<file path="src/rtl/fp_divider.sv">
// fp_divider: sequential IEEE-754 single divider, radix-2 restoring, one quotient bit per clock.
// Define FPDIV_ROUND_EN for round-to-nearest-even; otherwise the mantissa is truncated.
module fp_divider (
    input  logic        clk,
    input  logic        rst_n,
    input  logic        start,
    input  logic [31:0] a,
    input  logic [31:0] b,
    output logic        busy,
    output logic        done,
    output logic [31:0] result,
    output logic        div_by_zero,
    output logic        overflow,
    output logic        underflow
);
    typedef enum logic [1:0] {IDLE, DIV, NORM, DONE} state_t;
    state_t st, nxt;
    logic        accept, is_spec, spec, sign, sdbz, ge, hi, carry, inc, ovf, unf;
    logic        za, zb, ma_inf, mb_inf, nan_in;
    logic [31:0] spec_res, sres, norm_res;
    logic [9:0]  e, en0, ef;
    logic [23:0] mb, mant, rnd, diff;
    logic [24:0] r;
    logic [25:0] q;
    logic [4:0]  cnt;
    assign za       = a[30:23] == 8'd0;
    assign zb       = b[30:23] == 8'd0;
    assign ma_inf   = a[30:23] == 8'hFF;
    assign mb_inf   = b[30:23] == 8'hFF;
    assign nan_in   = (ma_inf & |a[22:0]) | (mb_inf & |b[22:0]) | (za & zb) | (ma_inf & mb_inf);
    assign is_spec  = za | zb | ma_inf | mb_inf;
    assign spec_res = nan_in ? 32'h7FC00000 :
                      ma_inf ? {a[31] ^ b[31], 8'hFF, 23'd0} :
                      mb_inf ? {a[31] ^ b[31], 31'd0} :
                      zb     ? {a[31] ^ b[31], 8'hFF, 23'd0} : {a[31] ^ b[31], 31'd0};
    assign accept   = start & (st == IDLE | st == DONE);
    assign busy     = st == DIV | st == NORM;
    assign done     = st == DONE;
    always_comb begin
        nxt = accept ? (is_spec ? NORM : DIV) :
              st == DIV ? (cnt == 5'd25 ? NORM : DIV) :
              st == NORM ? DONE : IDLE;
    end
    always_ff @(posedge clk or negedge rst_n)
        if (!rst_n) st <= IDLE;
        else st <= nxt;
    assign ge   = r >= {1'b0, mb};
    assign diff = r[23:0] - mb;
    // The quotient of two normalized mantissas lies in (0.5, 2), so the leading mantissa bit is
    // always 1 before rounding; a cleared lead bit afterwards can only mean a rounding carry.
    assign hi   = q[25];
    assign mant = hi ? q[25:2] : q[24:1];
    assign en0  = hi ? e : e - 10'd1;
`ifdef FPDIV_ROUND_EN
    logic guard, sticky;
    assign guard  = hi ? q[1] : q[0];
    assign sticky = (hi & q[0]) | (|r);
    assign inc    = guard & (sticky | mant[0]);
`else
    assign inc    = 1'b0;
`endif
    assign rnd      = mant + {23'd0, inc};
    assign carry    = ~rnd[23];
    assign ef       = en0 + {9'd0, carry};
    assign ovf      = $signed(ef) >= 10'sd255;
    assign unf      = $signed(ef) <= 10'sd0;
    assign norm_res = ovf ? {sign, 8'hFF, 23'd0} : unf ? {sign, 31'd0} : {sign, ef[7:0], rnd[22:0]};
    always_ff @(posedge clk or negedge rst_n) begin
        if (!rst_n) begin
            sign        <= 1'b0;
            e           <= '0;
            mb          <= '0;
            r           <= '0;
            q           <= '0;
            cnt         <= '0;
            spec        <= 1'b0;
            sres        <= '0;
            sdbz        <= 1'b0;
            result      <= '0;
            div_by_zero <= 1'b0;
            overflow    <= 1'b0;
            underflow   <= 1'b0;
        end else begin
            if (accept) begin
                sign <= a[31] ^ b[31];
                e    <= {2'b00, a[30:23]} - {2'b00, b[30:23]} + 10'd127;
                mb   <= {1'b1, b[22:0]};
                r    <= {2'b01, a[22:0]};
                q    <= '0;
                cnt  <= '0;
                spec <= is_spec;
                sres <= spec_res;
                sdbz <= zb & ~za & ~ma_inf;
            end else if (st == DIV) begin
                r   <= ge ? {diff, 1'b0} : {r[23:0], 1'b0};
                q   <= {q[24:0], ge};
                cnt <= cnt + 5'd1;
            end
            if (st == NORM) begin
                result      <= spec ? sres : norm_res;
                div_by_zero <= spec & sdbz;
                overflow    <= ~spec & ovf;
                underflow   <= ~spec & unf;
            end
        end
    end
endmodule
</file>
<file path="config.mk">
export PLATFORM = asap7
export DESIGN_NAME = fp_divider
export DESIGN_NICKNAME = d
export VERILOG_FILES = /design/src/rtl/fp_divider.sv
export SDC_FILE = /design/constraint.sdc
export NUM_CORES = 1
export LEC_CHECK = 0
export BUFFER_PORTS_ARGS = -buffer_cell BUFx4_ASAP7_75t_R
export CAP_MARGIN = 40
export CORE_MARGIN = 1.5
export CORE_UTILIZATION = 42
export CORNER = BC
export CTS_CLUSTER_DIAMETER = 50
export DETAILED_ROUTE_END_ITERATION = 10
export PLACE_DENSITY_LB_ADDON = 0.1
export SLEW_MARGIN = 10
export SYNTH_ARGS = -nofsm -noshare
export SYNTH_HDL_FRONTEND = slang
export SYNTH_SLANG_ARGS = --single-unit
</file>
<file path="constraint.sdc">
# times in ps, capacitances in fF
create_clock -name clk -period 340 [get_ports clk]
set_input_delay 51 -clock clk [delete_from_list [all_inputs] [get_ports clk]]
set_output_delay 51 -clock clk [all_outputs]
set_load 2 [all_outputs]
</file>
==> impl_metrics.yaml, run 1 <==
detailed_routing:
  ant_nets: 0
  vias: 9532
  drtIter0Drc: 167
  drcViolationCount: 0
  drt-pass1-iter-count: 3
  wl_m3_um: 1327
  avgRoutedWirePerCell_um: 2.159
  wl_m2_um: 1263
  wl_m4_um: 204
  wirelength_um: 2872
  routed_via_density: 7.167
critical_path:
  reg2reg_depth: 10
  end_kind: "flop"
  arrival_ps: 357
  start_kind: "flop"
  crit_start: "r[4]"
  worstPathMaxFanout: 21
  path_class: "flop to flop"
  worst_ep_required_time_ps: 398
  timing.rr.start: "r[4]"
layout:
  syn_to_final_growth_pct: 17.59
  stdcell_area_um2: 155.6
  fillers: 1714
  antenna_cells: 0
  final_cell_mix: "DFFASRHQNx1 (133), TIEHIx1 (133), INVx1 (130)"
  nNetsFinal: 1260
  drive_gt1_share_pct: 32.00
  fin_cells: 1330
sta:
  fin_setup_tns_ps: 0
  hold_violations: 4
  period_needed_ps: 298.6
  worst_slew_pin_slew_ps: 260.2
  setup_viol: 0
  whs_ps: -6.369
  drv_slew: 0
  slew_headroom_pct: 18.68
  skew_ps: 4.285
  fmaxAchievable_mhz: 3349
  rsz0062_at_grt: "no"
  timing.final.crit_share_pct: 87.83
clocking:
  clock_latency_ps: 64
  postCtsSetupBuffers: 0
  clk_pin_slew_worst_paths_ps: 12
  holdBufCountCts: 0
  clockBufferDepth: 2
  clock-sinks: 133
  cts.repair.resized: 0
  htreeDepth: 4
  root_buffer: "BUFx4"
  cts_made_buffers: 17
  cts_tree: "done"
floorplan:
  dieArea_um2: 430.6
  rows: 65
  io_pins: 104
  start_util_pct: 42.58
  die_x_um: 20.75
  die_h_um: 20.75
  core_um2: 310.8
global_routing:
  grt_util_m3_pct: 15.34
  use_m4_pct: 2.143
  grt_pass1_vias: 8747
  grt_max_degree: 75
  top_usage_layer: "M2"
  grt_usage_pct: 8.171
  grt_use_m2_pct: 20.49
  grt_pass1_wl_um: 4545
  overflow: 0
run_status:
  violations: "hold timing"
  status: "finished with violations"
synth:
  ys_warn_count: 1
  synth-seq-cells: 133
  synth_area_um2: 132.3
  ys.flop_type: "DFFASRHQNx1"
  yosys.cell_types.count: 47
  async_flop_share_pct: 100.0
  netlist_instances: 960
  syn_area_per_cell_um2: 0.1379
  ys_seq_area_share_pct: 38.10
pwr:
  ir_drop_mv: 10.26
  power_density_nw_per_um2: 32400
  p_total_mw: 5.042
  p_leak_nw: 83.53
run:
  maxCapViolCount: 0
placement:
  placed_cell_area_um2: 150.8
  io_buffer_count: 103
  gp_congestion: 0.5561
  dpl.cell_count: 1299
  post-dp-hpwl_um: 2121
worst_hold_path:
  hold_class: "input port to async pin"
critical path: stages, from the launching register on:
cell and delay, ps:
DFFASRHQNx1 58, XNOR2x2 29, AND4x1 22, OA31x2 28, OAI21x1 11, NAND2x1 15
AND3x4 37, NOR2x1 17, BUFx3 22, AO32x1 25, OR3x2 24
cell usage after synthesis (9+ instances only):
master	count	share of area (%)
AND2x2	77	5.1
AND3x1	34	2.2
AND4x1	10	0.77
AO21x1	82	5.4
AO221x1	20	2.2
AOI21x1	14	1.2
BUFx2	41	2.3
DFFASRHQNx1	133	38
INVx1	130	4.3
MAJx2	13	1.3
NAND2x1	31	2.0
NOR2x1	27	1.8
OA211x2	18	1.6
OA21x2	30	2.3
OA22x2	9	0.99
OAI21x1	43	3.8
OAI22x1	22	2.4
OR2x2	9	0.59
OR3x1	74	4.9
OR4x1	13	1.0
XNOR2x1	12	1.6
XNOR2x2	45	5.5
XOR2x2	9	1.1
metal layers:
metal	up-vias	part of all wire, %
M1	3602	-
M2	5442	44
M3	423	46
M4	65	7.1
M5	0	2.6
M6	0	0
M7	-	0
path summary, 6_finish.rpt:
kind,endpoint,slack (ps)
max,r[24],41
min,mb[21],-6
max reg2reg,r[24],41
min reg2reg,sres[31],38
max in group asynchronous,result[4],200
min in group clk,mb[15],6
area by class of cell:
cell class	instances	area [µm²]	area share, %
Tie cell	133	5.817	3.738
Tap cell	130	3.791	2.436
Clock buffer	21	3.922	2.520
Timing Repair Buffer	127	13.02	8.366
Clock inverter	10	0.8894	0.5715
Inverter	130	5.686	3.654
Multi-Input combinational cell	646	72.08	46.32
Sequential cell	133	50.42	32.40
flip-flops by register name, summed over array words and instances (netlist names):
signal / flops
cnt: 5
r: 25
sdbz: 1
mb: 24
e: 10
div_by_zero: 1
sign: 1
underflow: 1
overflow: 1
result: 32
st: 2
sres: 3
q: 26
spec: 1
cell families (layout without fill, tap and decap cells):
group / count (synthesis) / in the layout / synth area share [%]
xor+xnor: 67 / 67 / 8.263
compound gates: 264 / 264 / 23.23
fa+ha+maj: 18 / 18 / 2.060
other cells: 1 / 133 / 0.03305
flops: 133 / 133 / 38.10
buf+inv: 180 / 288 / 7.414
simple gates: 297 / 297 / 20.90
power by group:
| group | internal (mW) | switching [mW] | total [mW] |
|---|---|---|---|
| Clock | 0.336 | 0.261 | 0.597 |
| Combinational | 1.70 | 1.48 | 3.18 |
| Sequential | 0.931 | 0.337 | 1.27 |
metrics by stage:
step	util (%)	setup WS, ps
final	50.07	41.38
after global routing	50.07	33.70
after CTS	50.07	41.57
after detailed placement	48.52	1.680
after global placement	48.52	3.222
after floorplan	-	20.90
Note: power is estimated with default switching activity, not from simulation.
==> run 2: changes to the inputs <==
--- a/config.mk
+++ b/config.mk
@@ -10,10 +10,10 @@
 export CORE_MARGIN = 1.5
 export CORE_UTILIZATION = 42
 export CORNER = BC
+export CTS_BUF_LIST = BUFx4_ASAP7_75t_R
 export CTS_CLUSTER_DIAMETER = 50
 export DETAILED_ROUTE_END_ITERATION = 10
 export PLACE_DENSITY_LB_ADDON = 0.1
-export SLEW_MARGIN = 10
 export SYNTH_ARGS = -nofsm -noshare
 export SYNTH_HDL_FRONTEND = slang
 export SYNTH_SLANG_ARGS = --single-unit
==> run 2 against run 1 <==
Against the previous run: largest power group unchanged; clock power down 34%; flip-flop and latch count unchanged; maximum frequency shrank 0.51%; the flow still finishes with violations (hold timing); utilization down 0.60 points; critical path type unchanged; largest cell class unchanged; non-clock buffer count unchanged; clock-buffer cell count shrank 2; wire length down 0.17%.
==> impl_metrics.yaml, run 2 (synthesis gave the netlist of run 1 again) <==
run_status:
  status: "finished with violations"
  violations: "hold timing"
critical_path:
  end_kind: "flop"
  reg2reg_depth: 10
  crit_path_cell_trace: "INVx1, NAND2x1, AND4x1, OAI21x1, OA21x2, OAI21x1, BUFx6f, OA211x2, XNOR2x1, AO221x1"
  worstPathMaxFanout: 14
  reg2reg_slack_ps: 40
  timing.rr.start: "r[20]"
  start_kind: "flop"
  crit_top_cell: "OAI21x1"
  worst_ep_required_time_ps: 383
  critPathBufInv: 2
  arrival_ps: 343
  slowest_stage: "DFFASRHQNx1"
  path_class: "flop to flop"
  crit_family: "compound AO/OA/AOI/OAI gates"
  critPathMaxStageDelay_ps: 58
  r2r_end: "r[8]"
clocking:
  clock_latency_ps: 58
  root_buffer: "BUFx4"
  cts_tree: "done"
  clock-sinks: 133
  postCtsSetupBuffers: 0
  cts_made_buffers: 17
  cts.repair.resized: 0
  clockBufferDepth: 2
  htreeDepth: 4
  holdBufCountCts: 0
  clk_pin_slew_worst_paths_ps: 18
detailed_routing:
  drcViolationCount: 0
  wl_m3_um: 1324
  wirelength_um: 2867
  routed_via_density: 7.274
  drtIter0Drc: 239
  wl_m4_um: 232
  drt-pass1-iter-count: 5
  avgRoutedWirePerCell_um: 2.156
  wl_m2_um: 1236
  ant_nets: 0
  vias: 9675
sta:
  skew_ps: 5.025
  slew_headroom_pct: 19.48
  hold_violations: 2
  setup_viol: 0
  fmaxAchievable_mhz: 3332
  drv_slew: 0
  rsz0062_at_grt: "no"
  period_needed_ps: 300.1
  timing.final.crit_share_pct: 88.28
  fin_setup_tns_ps: 0
  worst_slew_pin_slew_ps: 257.7
  whs_ps: -0.6251
layout:
  drive_gt1_share_pct: 32.00
  antenna_cells: 0
  postLayoutCoreUtil_pct: 49.47
  largest_register: "result"
  largest_reg_flops: 32
  final_cell_mix: "DFFASRHQNx1 (133), TIEHIx1 (133), INVx1 (130)"
  nNetsFinal: 1260
  reg_top3: "result (32), q (26), r (25)"
  syn_to_final_growth_pct: 16.18
global_routing:
  overflow: 0
  grt_usage_pct: 8.171
  grt_pass1_wl_um: 4529
  grt_max_degree: 75
  grt_pass1_vias: 8723
floorplan:
  start_util_pct: 42.58
  die_x_um: 20.75
  dieArea_um2: 430.6
  io_pins: 104
  rows: 65
  core_um2: 310.8
  die_h_um: 20.75
pwr:
  ir_drop_mv: 10.18
  power_density_nw_per_um2: 31420
  p_leak_nw: 81.37
placement:
  io_buffer_count: 103
  gp_congestion: 0.5561
  post-dp-hpwl_um: 2121
run:
  maxCapViolCount: 0
worst_hold_path:
  hold_class: "input port to async pin"
-- run 2: cell types whose count changed in the layout (fill, tap and decap cells not counted), sizes merged --
cell / delta
INV: +2
BUF: -2
-- run 2: report_power, final --
part	leakage [nW]	switching, mW	internal, mW
Sequential	14.7	0.337	0.927
Combinational	64.4	1.48	1.70
Clock	2.18	0.241	0.153
-- run 2: final cells by class --
type	count	area, µm²
clock buffers	19	1.939
clock inverters	12	1.006
fillers	1728	157.1
inverters	130	5.686
multi-input cells	646	72.08
flip-flops and latches	133	50.42
well taps	130	3.791
tie cells	133	5.817
repair buffers	127	13.02
-- run 2: worst max path at each step --
stage,start,endpoint,slack [ps],cells after the start
after global placement,b[23],e[8],3,15
after CTS,r[4],r[24],40,10
after floorplan,b[23],e[8],21,14
after global routing,r[4],r[24],32,10
final,r[20],r[8],40,10
after detailed placement,b[23],e[8],2,15
-- run 2: metal layers --
metal	track usage, %	share of wire [%]
M2	20.45	43
M6	0	0
M3	15.25	46
M5	2.021	2.6
M7	0	0
M4	2.412	8.1
-- run 2: stage by stage --
step	hold slack (ps)	instances	instance area [µm²]	setup WS, ps	power (mW)
6_report	-0.6251	1330	153.8	39.85	4.832
5_1_grt	4.746	1330	153.8	31.85	5.030
4_1_cts	6.704	1330	153.8	40.23	4.855
3_5_place_dp	38.13	1299	150.8	1.680	4.459
3_3_place_gp	37.92	1299	150.8	3.222	4.452
2_1_floorplan	34.10	1092	138.1	20.90	4.032
==> run 3: changes to the inputs <==
--- a/config.mk
+++ b/config.mk
@@ -10,10 +10,11 @@
 export CORE_MARGIN = 1.5
 export CORE_UTILIZATION = 42
 export CORNER = BC
-export CTS_BUF_LIST = BUFx4_ASAP7_75t_R
+export CTS_BUF_LIST = BUFx16f_ASAP7_75t_R
 export CTS_CLUSTER_DIAMETER = 50
 export DETAILED_ROUTE_END_ITERATION = 10
 export PLACE_DENSITY_LB_ADDON = 0.1
+export SKIP_CTS_REPAIR_TIMING = 1
 export SYNTH_ARGS = -nofsm -noshare
 export SYNTH_HDL_FRONTEND = slang
 export SYNTH_SLANG_ARGS = --single-unit
==> run 3 against run 2 <==
Against the previous run: the flow now finishes without violations; power up 8.0%; flip-flop and latch count unchanged; cell count unchanged; sequential share of layout area down 0.75 points.
==> impl_metrics.yaml, run 3 (synthesis gave the netlist of run 1 again) <==
run_status:
  status: "completed"
critical_path:
  crit_start: "r[4]"
  worstPathMaxFanout: 21
  path_class: "flop to flop"
  worst_ep_required_time_ps: 380
  arrival_ps: 342
  start_kind: "flop"
  timing.rr.start: "r[4]"
  end_kind: "flop"
floorplan:
  die_x_um: 20.75
  io_pins: 104
  core_um2: 310.8
  die_h_um: 20.75
  start_util_pct: 42.58
  rows: 65
  dieArea_um2: 430.6
detailed_routing:
  wirelength_um: 2878
  drtIter0Drc: 167
  drt-pass1-iter-count: 4
  vias: 9608
  routed_via_density: 7.224
  avgRoutedWirePerCell_um: 2.164
  ant_nets: 0
  drcViolationCount: 0
run:
  maxCapViolCount: 0
placement:
  io_buffer_count: 103
  post-dp-hpwl_um: 2121
  gp_congestion: 0.5561
  dpl.cell_count: 1299
sta:
  fmaxAchievable_mhz: 3315
  skew_ps: 6.968
  drv_slew: 0
  hold_violations: 0
  fin_setup_tns_ps: 0
  timing.final.crit_share_pct: 88.72
  period_needed_ps: 301.6
  rsz0062_at_grt: "no"
  slew_headroom_pct: 18.01
  setup_viol: 0
  worst_slew_pin_slew_ps: 262.4
pwr:
  intPower_mw: 3.108
  p_switching_mw: 2.111
  p_leak_nw: 85.50
  ir_drop_mv: 10.37
  power_frac_clock_pct: 14.8
  power_density_nw_per_um2: 33160
  seq_power_share_pct: 24.3
  swShare_pct: 40.45
  p_comb_share_pct: 60.8
clocking:
  root_buffer: "BUFx16f"
  clk_pin_slew_worst_paths_ps: 10
  cts_tree: "done"
  clock-sinks: 133
  clockBufferDepth: 2
  clock_latency_ps: 50
  htreeDepth: 4
  cts_made_buffers: 17
layout:
  final_cell_mix: "DFFASRHQNx1 (133), TIEHIx1 (133), INVx1 (132)"
  largest_reg_flops: 32
  reg_top3: "result (32), q (26), r (25)"
  largest_register: "result"
  antenna_cells: 0
  drive_gt1_share_pct: 31.83
  nNetsFinal: 1260
  syn_to_final_growth_pct: 18.90
  fin_cells: 1330
worst_hold_path:
  hold_class: "input port to async pin"
global_routing:
  grt_max_degree: 75
  grt_usage_pct: 8.202
  overflow: 0
  grt_pass1_wl_um: 4552
  grt_pass1_vias: 8749
## run 3: power groups by stage
| stage | combinational (mW) | sequential [mW] | clock (mW) |
|---|---|---|---|
| 4_1_cts | 3.19 | 1.27 | 0.784 |
| 3_5_place_dp | 3.18 | 1.28 | 0 |
| 6_report | 3.17 | 1.27 | 0.773 |
| 5_1_grt | 3.32 | 1.29 | 0.804 |
| 3_3_place_gp | 3.17 | 1.28 | 0 |
| 2_1_floorplan | 2.83 | 1.21 | 0 |
## run 3: metrics by stage
step / setup slack (ps) / util [%] / area (µm²) / total power [mW] / hold WS [ps]
finish: 38.36 / 50.62 / 157.4 / 5.219 / 10.43
global route: 30.27 / 50.62 / 157.4 / 5.421 / 19.14
CTS: 37.61 / 50.62 / 157.4 / 5.245 / 14.50
detailed placement: 1.680 / 48.52 / 150.8 / 4.459 / 38.13
global placement: 3.222 / 48.52 / 150.8 / 4.452 / 37.92
floorplan: 20.90 / - / 138.1 / 4.032 / 34.10
## run 3: final timing paths
check / end / slack, ps / depth (start not counted)
max reg2reg: r[24] / 38 / 10
max in group asynchronous: q[12] / 182 / 2
min: mb[21] / 10 / 1
min in group clk: mb[5] / 22 / 2
min reg2reg: sres[31] / 38 / 1
max: r[24] / 38 / 10
## run 3: cell type report
cell class / count / area (µm²)
fill: 1692 / 153.5
timing repair buffer: 127 / 13.02
tie: 133 / 5.817
tap: 130 / 3.791
multi-input combinational: 646 / 72.08
inverter: 130 / 5.686
clock buffer: 17 / 5.453
clock inverter: 14 / 1.094
sequential: 133 / 50.42
## run 3: worst max-delay path, stage by stage (launching register included)
cell         delay (ps)
DFFASRHQNx1          57
XNOR2x2              29
AND4x1               22
OA31x2               28
OAI21x1              11
NAND2x1              15
AND3x4               37
NOR2x1               17
BUFx3                22
AO32x1               25
OR3x2                24
## run 3: metal layers
metal	vias to the layer above	track usage [%]	routed length [µm]
M1	3602	-	-
M2	5463	20.52	1233
M3	474	15.39	1335
M4	69	2.116	227
M5	0	2.245	81
M6	0	0	0
M7	-	0	0
